### config.mk
export PLATFORM = ihp-sg13g2
export DESIGN_NAME = phy_rx_deser
export DESIGN_NICKNAME = d
export VERILOG_FILES = /design/src/rtl/phy_pkg.sv /design/src/rtl/ser2par_8.sv /design/src/rtl/phy_rx_deser.sv
export SDC_FILE = /design/constraint.sdc
export NUM_CORES = 1
export LEC_CHECK = 0
export ABC_AREA = 1
export BUFFER_PORTS_ARGS = -buffer_cell sg13g2_buf_4
export CORE_MARGIN = 20
export CORE_UTILIZATION = 57
export CTS_BUF_LIST = sg13g2_buf_8
export CTS_CLUSTER_DIAMETER = 80
export DETAILED_ROUTE_END_ITERATION = 7
export HOLD_SLACK_MARGIN = 0.02
export PLACE_DENSITY = 0.84
export REMOVE_ABC_BUFFERS = 1
export SYNTH_ARGS = -nofsm -noshare
export SYNTH_HDL_FRONTEND = slang
export SYNTH_SLANG_ARGS = --single-unit
### constraint.sdc
create_clock -name clk_32f -period 2 [get_ports clk_32f]
set_input_delay 0.1 -clock clk_32f [delete_from_list [all_inputs] [get_ports clk_32f]]
set_output_delay 0.1 -clock clk_32f [all_outputs]
set_load 0.02 [all_outputs]
### src/rtl/phy_pkg.sv
// Shared PHY link definitions used by both the transmit serializer and the
// receive deserializer.
//   IDLE_SYM / FRAME_SYM : idle-frame symbols
//   LOCK_FRAMES          : consecutive idle frames needed for receive lock
//   NUM_LANES            : lane count of the parallel side
package phy_pkg;

    localparam logic [7:0] IDLE_SYM    = 8'hBC;
    localparam logic [7:0] FRAME_SYM   = 8'h7C;
    localparam int         LOCK_FRAMES = 2;
    localparam int         NUM_LANES   = 4;

    typedef enum logic [1:0] {
        SEARCH = 2'd0,
        VERIFY = 2'd1,
        LOCKED = 2'd2
    } rx_state_e;

    // Lane 0 idles with FRAME_SYM, the other lanes with IDLE_SYM.
    function automatic logic lane_valid(input logic [7:0] b, input logic is_lane0);
        return is_lane0 ? (b != FRAME_SYM) : (b != IDLE_SYM);
    endfunction

endpackage

### src/rtl/ser2par_8.sv
// 8-bit serial-to-parallel converter.
//   clk_32f   : bit clock
//   rst       : asynchronous active-high reset
//   data_in   : serial data, MSB first
//   bit_clr   : restart the bit counter (next edge begins a new byte)
//   rx_byte   : shift register contents including the bit sampled this edge
//   byte_done : the bit sampled this edge completes a byte
module ser2par_8 (
    input  logic       clk_32f,
    input  logic       rst,
    input  logic       data_in,
    input  logic       bit_clr,
    output logic [7:0] rx_byte,
    output logic       byte_done
);

    logic [7:0] sh_q, sh_d;
    logic [2:0] bit_cnt_q, bit_cnt_d;

    always_comb begin
        sh_d      = {sh_q[6:0], data_in};
        bit_cnt_d = bit_clr ? 3'd0 : bit_cnt_q + 3'd1;
        // Look at the value sh takes on this edge so decisions line up with it.
        rx_byte   = sh_d;
        byte_done = (bit_cnt_q == 3'd7);
    end

    always_ff @(posedge clk_32f or posedge rst) begin
        if (rst) begin
            sh_q      <= 8'h00;
            bit_cnt_q <= 3'd0;
        end else begin
            sh_q      <= sh_d;
            bit_cnt_q <= bit_cnt_d;
        end
    end

endmodule

### src/rtl/phy_rx_deser.sv
// Receive deserializer for the 4-lane PHY link. Finds byte/frame alignment
// from idle frames, then rebuilds the four lanes once per 32-bit frame.
//   clk_32f           : bit clock
//   rst               : asynchronous active-high reset
//   data_in           : serial data, lane 0 first, MSB first
//   out0..out3        : recovered lane bytes (hold value when lane invalid)
//   valid_out0..3     : lane byte valid for the current publish
//   active            : high while locked
module phy_rx_deser
    import phy_pkg::*;
(
    input  logic       clk_32f,
    input  logic       rst,
    input  logic       data_in,
    output logic [7:0] out0,
    output logic [7:0] out1,
    output logic [7:0] out2,
    output logic [7:0] out3,
    output logic       valid_out0,
    output logic       valid_out1,
    output logic       valid_out2,
    output logic       valid_out3,
    output logic       active
);

    rx_state_e state_q, state_d;
    logic [1:0] byte_cnt_q, byte_cnt_d;
    logic [2:0] frame_cnt_q, frame_cnt_d;
    logic [7:0] hold_q [NUM_LANES];
    logic [7:0] hold_d [NUM_LANES];
    logic       pub_q, pub_d;
    logic [7:0] out_q [NUM_LANES];
    logic [7:0] out_d [NUM_LANES];
    logic [NUM_LANES-1:0] valid_q, valid_d;

    logic [7:0] rx_byte;
    logic       byte_done;
    logic       bit_clr;
    logic [7:0] exp_byte;

    ser2par_8 u_ser2par (
        .clk_32f   (clk_32f),
        .rst       (rst),
        .data_in   (data_in),
        .bit_clr   (bit_clr),
        .rx_byte   (rx_byte),
        .byte_done (byte_done)
    );

    always_comb begin
        state_d     = state_q;
        byte_cnt_d  = byte_cnt_q;
        frame_cnt_d = frame_cnt_q;
        hold_d      = hold_q;
        pub_d       = 1'b0;
        bit_clr     = 1'b0;
        exp_byte    = (byte_cnt_q == 2'd0) ? FRAME_SYM : IDLE_SYM;

        unique case (state_q)
            SEARCH: begin
                if (rx_byte == FRAME_SYM) begin
                    state_d     = VERIFY;
                    bit_clr     = 1'b1;
                    byte_cnt_d  = 2'd1;
                    frame_cnt_d = 3'd0;
                end
            end
            VERIFY: begin
                if (byte_done) begin
                    if (rx_byte != exp_byte) begin
                        state_d = SEARCH;
                    end else begin
                        byte_cnt_d = byte_cnt_q + 2'd1;
                        if (byte_cnt_q == 2'd3) begin
                            frame_cnt_d = (frame_cnt_q == 3'd7) ? 3'd7 : frame_cnt_q + 3'd1;
                            if (frame_cnt_d == 3'(LOCK_FRAMES)) begin
                                state_d    = LOCKED;
                                byte_cnt_d = 2'd0;
                            end
                        end
                    end
                end
            end
            LOCKED: begin
                if (byte_done) begin
                    hold_d[byte_cnt_q] = rx_byte;
                    byte_cnt_d         = byte_cnt_q + 2'd1;
                    pub_d              = (byte_cnt_q == 2'd3);
                end
            end
            default: state_d = SEARCH;
        endcase
    end

    // Publish one edge after lane 3 lands in the holding registers.
    always_comb begin
        out_d   = out_q;
        valid_d = valid_q;
        if (pub_q) begin
            for (int k = 0; k < NUM_LANES; k++) begin
                if (lane_valid(hold_q[k], k == 0)) begin
                    out_d[k]   = hold_q[k];
                    valid_d[k] = 1'b1;
                end else begin
                    valid_d[k] = 1'b0;
                end
            end
        end
    end

    always_ff @(posedge clk_32f or posedge rst) begin
        if (rst) begin
            state_q     <= SEARCH;
            byte_cnt_q  <= 2'd0;
            frame_cnt_q <= 3'd0;
            pub_q       <= 1'b0;
            valid_q     <= '0;
            for (int k = 0; k < NUM_LANES; k++) begin
                hold_q[k] <= 8'h00;
                out_q[k]  <= 8'h00;
            end
        end else begin
            state_q     <= state_d;
            byte_cnt_q  <= byte_cnt_d;
            frame_cnt_q <= frame_cnt_d;
            pub_q       <= pub_d;
            valid_q     <= valid_d;
            hold_q      <= hold_d;
            out_q       <= out_d;
        end
    end

    assign out0       = out_q[0];
    assign out1       = out_q[1];
    assign out2       = out_q[2];
    assign out3       = out_q[3];
    assign valid_out0 = valid_q[0];
    assign valid_out1 = valid_q[1];
    assign valid_out2 = valid_q[2];
    assign valid_out3 = valid_q[3];
    assign active     = (state_q == LOCKED);

endmodule

==> impl_results.md, run 1 <==
- Status: finished, violations left
- Failing checks: fanout limit
- GRT Util Overall: 6.57%
- WHS: 0.236 ns
- Ranking of synthesized cells by area: dfrbpq_1 64%, o21ai_1 10%, nand2_1 10%, inv_1 4.1%, nand4_1 2.3%
- Post-layout nets: 453
- FF-to-FF path depth: 9
- Row count: 27
- Hold Path Class: register to register
- Setup TNS: 0 ns
- CP endpoint kind: register
- R2R Path Start: state_q[1]
- Area leader, netlist: dfrbpq_1
- CORE AREA: approximately 0.011 mm^2
- DP HPWL: around 7600 um
- Largest net degree at the start of global routing: 17
- CP Depth: 9
- PnR Total Power: between 3 and 4 mW
- Worst-Margin Slew: 0.233 ns
- Mapped cell area: 0.00657 mm^2
- Most Frequent Cell on Critical Path: buf_1
- Share of cells above drive strength 1: 16.4%
- H-tree depth: 4
- Hold Crit Endpoint: u_ser2par.sh_q[3]
- Static leakage: roughly 250 nW
- Io pins: 40
- WL Metal4: 173 um
- Crit-path max FO: 8
- Crit path required time: between 2 and 2.5 ns
- Post-DR vias/cell: 5.74
- Worst skew pair latency: between 0.2 and 0.25 ns
- Max Freq: 813 MHz
- CTS sink cnt: 86
- Number of synthesis warnings: 1
- Total CTS buffers: 17
- CP Launch Type: register
- CP Cell Sequence: inv_8 -> nor2_2 -> nand2_2 -> inv_2 -> nand3b_1 -> buf_1 -> buf_1 -> nand2_1 -> o21ai_1
- Worst Hold Depth: 0
- Initial Util: 60.1%
- IO Port Bufs: 39
- Die Area: 0.0217 mm^2
- Post-CTS Hold Fix Bufs: 1
- # fillers: about 500
- Clock skew: 0.00393 ns
- Root Driver: buf_8
- Yosys reg bits: 86
- Metal3 WL: between 4000 and 5000 um
- Clk pin slew, worst setup/hold paths: 0.03 ns
- Max Slew Vio Count: 0
- Max IR drop VDD: 5.61 mV
- R2R Path End: hold_q[20]
- Syn-to-layout area delta: 16.8%
- Critical path's top delay family: buffers and inverters
- Max Cap Viol: 0
- TritonCTS clock tree: built
- Crit path DAT: about 1.3 ns
- Die W: 147 um
- Synth top area share: 64.1%
- DR WL/cell: 21.5 um
- Mapped Cells: ~380
- RSZ-0062 raised after global routing: false
- Final Cycle Share: 61.5%
- DRT iter0 DRCs: around 150
- Post-synthesis sequential area ratio: 64.1%
- Buf+Inv Stages, Crit Path: 4
- Post-synth top flop: dfrbpq_1
- Die height: 147 um
- DRC: 0
- Power Dens Cells: roughly 470 mW/mm^2
- Post-CTS Resized: 0
- Vias: 2628
- FF-to-FF setup slack: 0.77 ns
- Leading cell types in the layout, fill and taps excluded: 92 x nand2_1, 86 x dfrbpq_1, 74 x o21ai_1
- Most common cell after layout, fill and taps aside: nand2_1
- Vias in the first global route: 2686
- Crit-path slowest cell: dfrbpq_1
- Syn Area/Cell: roughly 18 um^2
- Number of antenna diodes: 0
- Initial antenna violation count: 0
- Post-DRT Antenna Nets: 0
- Gpl congestion: 0.482
- Wl on Metal2: 5480 um
- Final worst path period need: ~1.2 ns
- Max-fanout violation count: 1
- Total grt overflow: 0
- Max clock buf depth: 2
- Max stage delay on crit path: 0.27 ns
- First-pass GRT wire length: approximately 16000 um
- Min-delay src: u_ser2par.sh_q[2]
- Post-CTS setup repair buffer count: 0
- Crit Path Class: register to register
- Relative slew slack: 90.7%
- Post-synth cell types: 22
- Final Hold Fails: 0
- Final setup vio count: 0
- Total Routed Length: about 10000 um
- # Taps: 0
- Pre-Repair DR Iteration Count: 4
cell usage after synthesis (4+ instances only):
library cell	count
dfrbpq_1	86
inv_4	4
o21ai_1	74
nand2_2	7
nand3_1	4
buf_4	5
buf_2	9
nand2_1	92
inv_1	50
nor2_1	10
nand4_1	14
nor2_2	5
routing by layer:
metal	global-route usage (%)	share of wire, %	vias up
Metal1	-	-	1427
Metal2	17.1	56	1168
Metal3	10.0	43	33
Metal4	0	1.8	0
Metal5	0	0	-
sequential cells by signal (all words and copies together) (netlist names):
name	flops
pub_q	1
state_q	2
byte_cnt_q	2
hold_q	32
out0	8
out1	8
out3	8
u_ser2par.sh_q	7
frame_cnt_q	3
u_ser2par.bit_cnt_q	3
valid_q	4
out2	8
worst max path at each step:
| stage | startpoint | end | slack (ns) |
|---|---|---|---|
| floorplan | rst | byte_cnt_q[0] | 0.20 |
| global placement | state_q[1] | hold_q[20] | 0.89 |
| detailed placement | state_q[1] | hold_q[22] | 0.81 |
| CTS | state_q[1] | hold_q[22] | 0.79 |
| global route | state_q[1] | hold_q[20] | 0.69 |
| finish | state_q[1] | hold_q[20] | 0.77 |
area by class of cell:
type	instances	area, um^2	share of cell area, %
clock buffer	17	401	5.23
inverter	56	341	4.45
multi-input combinational	218	1850	24.2
sequential	86	4210	54.9
clock inverter	10	54.4	0.710
timing repair buffer	71	807	10.5
stage by stage:
stage / utilization, % / area [um^2] / cells / worst slack (ns)
floorplan: - / 6410 / 360 / 0.204
global placement: 65.9 / 7200 / 430 / 0.889
detailed placement: 65.9 / 7200 / 430 / 0.807
CTS: 70.2 / 7670 / 458 / 0.795
global route: 70.2 / 7670 / 458 / 0.690
finish: 70.2 / 7670 / 458 / 0.771
power by group:
| group | switching [mW] | internal (mW) | total, mW |
|---|---|---|---|
| registers | 0.0305 | 2.37 | 2.40 |
| clock network | 0.422 | 0.633 | 1.06 |
| logic | 0.0768 | 0.0460 | 0.123 |
cell families (layout without fill, tap and decap cells):
group                  after synthesis  in the layout  share of synthesized area, %
and+or+nand+nor                    141            141                          17.6
AOI/OAI and AO/OA                   77             77                          10.6
DFF                                 86             86                          64.1
buffers and inverters               71            154                          7.65
Power figures use the tool's default switching activity.
==> run 2, diff against run 1 <==
Clock period 2 ns to 1.27 ns, I/O delays scaled along.
==> run 2 against run 1 <==
  * The flow still finishes with violations (fanout limit)
  * Cell area up 1.5%
  * Via count up 3.9%
  * Wire length up 6.2%
  * Core utilization up 1.0 points
  * Largest power group unchanged
  * Combinational power up 69%
  * Clock skew up 0.0054 ns
  * Sequential share of layout area down 0.81 points
  * Largest cell class unchanged
  * Clock-buffer cell count unchanged
  * Critical path depth up 1
  * Flip-flop and latch count unchanged
  * Hold slack worse by 0.040 ns
  * Setup slack worse by 0.68 ns
==> impl_results.md, run 2 (synthesized netlist as in run 1, its figures left out) <==
- Post-layout nets: ~470
- Pre-Repair DR Iteration Count: 4
- Status: finished, violations left
- CP Launch Type: primary input
- Number of antenna diodes: 0
- Total grt overflow: 0
- Final Cycle Share: 92.9%
- Comb pwr share: 3.7%
- Failing checks: fanout limit
- TritonCTS clock tree: built
- H-tree depth: 4
- Pint: 4.81 mW
- Initial Util: 60.1%
- DR WL/cell: 22.3 um
- Final Hold Fails: 0
- Total CTS buffers: 17
- GRT Util Overall: 6.75%
- DRC: 0
- Syn-to-layout area delta: 18.5%
- Crit path DAT: 1.29 ns
- Sw Ratio: between 15 and 20%
- DP HPWL: 7860 um
- Max clock buf depth: 2
- Post-DRT Antenna Nets: 0
- Die height: 147 um
- Max IR drop VDD: 7.29 mV
- # Taps: 0
- Initial antenna violation count: 0
- # fillers: slightly below 500
- Max Freq: around 850 MHz
- Pre-CTS WS: roughly 0.11 ns
- Hold Path Class: primary input to asynchronous set/reset pin
- WHS: 0.196 ns
- Largest reg by FF count: hold_q
- CORE AREA: about 0.011 mm^2
- Leading cell types in the layout, fill and taps excluded: 92 x nand2_1, 86 x dfrbpq_1, 74 x o21ai_1
- Sw power: 851 uW
- Clk pin slew, worst setup/hold paths: around 0.030 ns
- Sequential Power Share: 66.8%
- Vias in the first global route: roughly 2.7k
- Crit Path Class: primary input to register
- Gpl congestion: 0.486
- Share of cells above drive strength 1: 16.8%
- Post-DR vias/cell: just under 6
- First-pass GRT wire length: 16600 um
- CTS sink cnt: 86
- Io pins: 40
- Row count: 27
- FF-to-FF path depth: 9
- Static leakage: 246 nW
- Most common cell after layout, fill and taps aside: nand2_1
- Max Slew Vio Count: 0
- Vias: 2731
- Worst skew pair latency: 0.23 ns
- Worst-Margin Slew: 0.235 ns
- DRT iter0 DRCs: 131
- Relative slew slack: 90.6%
- Crit-path max FO: 7
- Root Driver: buf_8
- Largest net degree at the start of global routing: 17
- Max reg flops: 32
- Final instance area: just under 0.008 mm^2
- Final setup vio count: 0
- Max Cap Viol: 0
- Register area: 0.00421 mm^2
- Die Area: 0.0217 mm^2
- Die W: 147 um
- Clock power share: ~30%
- Power Dens Cells: 727 mW/mm^2
- Final worst path period need: 1.18 ns
- Post-route setup slack: about 0.09 ns
- Cell area after placement: 0.00728 mm^2
- PnR Total Power: 5.66 mW
- Clock skew: 0.00931 ns
- Crit path required time: 1.38 ns
- CP endpoint kind: register
- Multi-input gate area: 0.00186 mm^2
- Max-fanout violation count: 1
- IO Port Bufs: 39
- Total Routed Length: 10500 um
- Final Util: 71.3%
run 2: cell types whose count changed in the layout (fill, tap and decap cells not counted), sizes merged:
| cell | change |
|---|---|
| buf | +12 |
run 2: metal layers:
metal   GRT usage [%]  wire length [um]  vias up
Metal1              -                 -     1460
Metal2           17.5              5970     1222
Metal3           10.4              4310       49
Metal4              0               194        0
Metal5              0                 0        -
run 2: worst max-delay path, stage by stage:
cell           delay [ns]
dlygate4sd3_1        0.36
buf_4                0.09
inv_4                0.04
nand2_1              0.10
inv_1                0.05
nand3_1              0.15
nand2_2              0.13
nand3_1              0.18
nand2_1              0.07
nand2_1              0.06
run 2: timing repair:
| action | CTS | global route |
|---|---|---|
| hold endpoints to repair | 2 | 0 |
| hold buffers | 1 | 0 |
| setup buffers | 0 | 4 |
| resized for setup | 0 | 1 |
| setup endpoints to repair | 0 | 7 |
run 2: power by group through the flow:
stage / Clock (mW) / Sequential [mW] / Combinational, mW
finish: 1.67 / 3.78 / 0.208
CTS: 1.70 / 3.78 / 0.207
detailed placement: 0 / 3.81 / 0.203
global route: 1.79 / 3.78 / 0.227
global placement: 0 / 3.81 / 0.191
floorplan: 0 / 3.81 / 0.141
run 2: final cells by class:
type | instances | area share [%]
clock inverter | 10 | 0.699
clock buffer | 17 | 5.15
multi-input combinational | 218 | 23.9
inverter | 56 | 4.38
timing repair buffer | 83 | 11.7
sequential | 86 | 54.1
run 2: final timing paths:
check,start,endpoint,slack [ns]
worst max-delay path,data_in,frame_cnt_q[0],0.09
worst min-delay path,rst,hold_q[24],0.20
worst max register to register,u_ser2par.sh_q[5],frame_cnt_q[0],0.13
worst min register to register,u_ser2par.sh_q[2],u_ser2par.sh_q[3],0.24
max in group asynchronous,rst,u_ser2par.bit_cnt_q[1],0.45
min in group clk_32f,u_ser2par.sh_q[2],u_ser2par.sh_q[3],0.24
run 2: stage by stage:
| stage | cells | setup TNS [ns] |
|---|---|---|
| 3_5_place_dp | 438 | 0 |
| 3_3_place_gp | 436 | 0 |
| 5_1_grt | 470 | -0.00384 |
| 6_report | 470 | 0 |
| 2_1_floorplan | 360 | -42.09 |
| 4_1_cts | 466 | 0 |
==> run 3, diff against run 2 <==
Settings changed: CORE_ASPECT_RATIO set to 2, PLACE_DENSITY 0.84 to 0.81, SYNTH_HIERARCHICAL set to 1.
==> run 3 against run 2 <==
  * The flow still finishes with violations (fanout limit)
  * Hold slack worse by 0.10 ns
  * Cell area is 0.51% higher
  * Core utilization is 1.3 points lower
  * Cell count is 1.5% higher
  * Register-to-register slack better by 0.03 ns
  * Clock skew is 0.0061 ns lower
  * Flip-flop and latch count stayed put
  * Critical path type unchanged
  * Largest cell class unchanged
==> impl_results.md, run 3 <==
- Worst skew pair latency: 0.23 ns
- Yosys reg bits: 86
- Ranking of synthesized cells by area: dfrbpq_1 63%, nand2_1 9.5%, o21ai_1 8.3%, inv_1 4.3%, nor2_1 2.4%
- Crit path required time: 1.38 ns
- Post-DRT Antenna Nets: 0
- Final setup vio count: 0
- Final Cycle Share: 89.3%
- Clock skew: 0.00318 ns
- Vias in the first global route: 2724
- Most common cell in the synthesized netlist: nand2_1
- Die height: 193 um
- Static leakage: about 260 nW
- R2R Path Start: u_ser2par/bit_cnt_q[0]
- TritonCTS clock tree: built
- Crit Path Class: primary input to register
- Worst setup path endpoint: frame_cnt_q[2]
- Share of cells above drive strength 1: 16.4%
- Setup TNS: 0 ns
- Status: finished, violations left
- GRT Util Overall: just over 7%
- Max Cap Viol: 0
- Syn Area/Cell: around 17 um^2
- Syn-to-layout area delta: 17.9%
- Post-synthesis sequential area ratio: 63.5%
- Row count: 39
- Pre-Repair DR Iteration Count: 4
- Worst-Margin Slew: 0.243 ns
- H-tree depth: 4
- Final Hold Fails: 0
- Final instance area: roughly 0.0078 mm^2
- Area leader, netlist: dfrbpq_1
- Post-DR vias/cell: 5.83
- Failing checks: fanout limit
- PnR Total Power: 5.60 mW
- Max Freq: 882 MHz
- DRC: 0
- Largest family of logic cells by synthesized area: simple AND/OR/NAND/NOR gates
- Clk pin slew, worst setup/hold paths: 0.03 ns
- Power Dens Cells: 716 mW/mm^2
- CP Launch Type: primary input
- Most common cell after layout, fill and taps aside: nand2_1
- Gpl congestion: approximately 0.52
- Max clock buf depth: 2
- CORE AREA: 0.0112 mm^2
- FF-to-FF path depth: 7
- Max-fanout violation count: 1
- Vias: 2781
- Max Slew Vio Count: 0
- Initial antenna violation count: 0
- Worst Setup SP: data_in
- Total grt overflow: 0
- Root Driver: buf_8
- Largest net degree at the start of global routing: 17
- Total Routed Length: 10700 um
- Mux cell area share after synthesis: 0%
- Area fraction in compound gates after synthesis: 9.98%
- Crit-path max FO: 7
- Max reg flops: 32
- # Taps: 0
- Relative slew slack: 90.3%
- Initial Util: 59.4%
- Hold Path Class: primary input to asynchronous set/reset pin
- Final worst path period need: 1.13 ns
- Leading cell types in the layout, fill and taps excluded: 87 x nand2_1, 86 x dfrbpq_1, 62 x inv_1
- R2R Path End: hold_q[16]
- FF-to-FF setup slack: between 0.15 and 0.2 ns
- First-pass GRT wire length: 17400 um
- Die Area: 0.0224 mm^2
- DP HPWL: 8360 um
- Cell area after placement: roughly 0.0073 mm^2
- Post-synth cell types: 20
- CP endpoint kind: register
- DRT iter0 DRCs: 149
- IO Port Bufs: 39
- Post-layout nets: ~470
- Synth top area share: 63.5%
- Mapped Cells: 384
- Top cells by count, synth: 87 x nand2_1, 86 x dfrbpq_1, 61 x o21ai_1
- Number of synthesis warnings: 4
- Die W: 116 um
- RSZ-0062 raised after global routing: false
- CTS sink cnt: 86
- Post-synth top flop: dfrbpq_1
- Simple-gate share of the synthesized area: 19.5%
- Post-synthesis xor/xnor area fraction: 0%
- Number of antenna diodes: 0
- Largest reg by FF count: hold_q
- Max IR drop VDD: 8.79 mV
- Mapped cell area: about 0.0066 mm^2
- DR WL/cell: 22.4 um
- Total CTS buffers: 17
- Crit path DAT: approximately 1.3 ns
- Io pins: 40
## run 3: repair_timing
action | 4_1_cts | 5_1_grt
hold endpoints to repair | 2 | 0
setup buffers | 0 | 1
endpoints found under the setup margin | 0 | 12
hold buffers | 1 | 0
gates resized for setup | 0 | 2
## run 3: worst min-delay path by stage
stage                                   endpoint  slack [ns]  cells after the start  startpoint
after floorplan                u_ser2par/sh_q[0]         0.1                      0     data_in
after global placement         u_ser2par/sh_q[0]        0.18                      1     data_in
after detailed placement       u_ser2par/sh_q[0]        0.18                      1     data_in
after CTS                 u_ser2par/bit_cnt_q[1]        0.09                      2         rst
after global routing      u_ser2par/bit_cnt_q[1]        0.08                      2         rst
final                     u_ser2par/bit_cnt_q[1]        0.09                      2         rst
## run 3: report_power, final
part,switching (mW),total (mW),internal (mW)
sequential,0.0369,3.70,3.67
combinational,0.142,0.239,0.0972
clock,0.664,1.66,0.997
## run 3: metal layers
| metal | share of wire [%] | track usage (%) | routed length, um |
|---|---|---|---|
| Metal2 | 63 | 21.6 | 6680 |
| Metal3 | 34 | 8.88 | 3650 |
| Metal4 | 3.1 | 0 | 334 |
| Metal5 | 0 | 0 | 0 |
## run 3: area by class of cell
class	count	area, um^2
Multi-Input combinational cell	229	1950
Clock inverter	10	54.4
Timing Repair Buffer	81	902
Sequential cell	86	4210
Fill cell	525	3350
Clock buffer	17	401
Inverter	54	301
## run 3: logic make-up (layout without fill, tap and decap cells)
logic type | after synthesis | in the layout
buf+inv | 69 | 162
compound gates | 73 | 73
flops | 86 | 86
simple gates | 156 | 156
## run 3: critical path: stages
cell and delay [ns]:
dlygate4sd3_1 0.36, buf_4 0.09, inv_1 0.06, nand2_1 0.09, nor3_2 0.13, nand2_2 0.09, nand2_2 0.08, nand3_1 0.16
nand2_1 0.07, nand2_1 0.05
## run 3: per-stage QoR
stage | hold slack, ns | util [%] | instances | worst slack, ns
detailed placement | 0.180 | 65.7 | 448 | 0.104
global route | 0.0846 | 70.0 | 477 | 0.0275
finish | 0.0943 | 70.0 | 477 | 0.136
CTS | 0.0913 | 69.9 | 476 | 0.0988
global placement | 0.180 | 65.7 | 448 | 0.179
floorplan | 0.0957 | - | 369 | -0.323
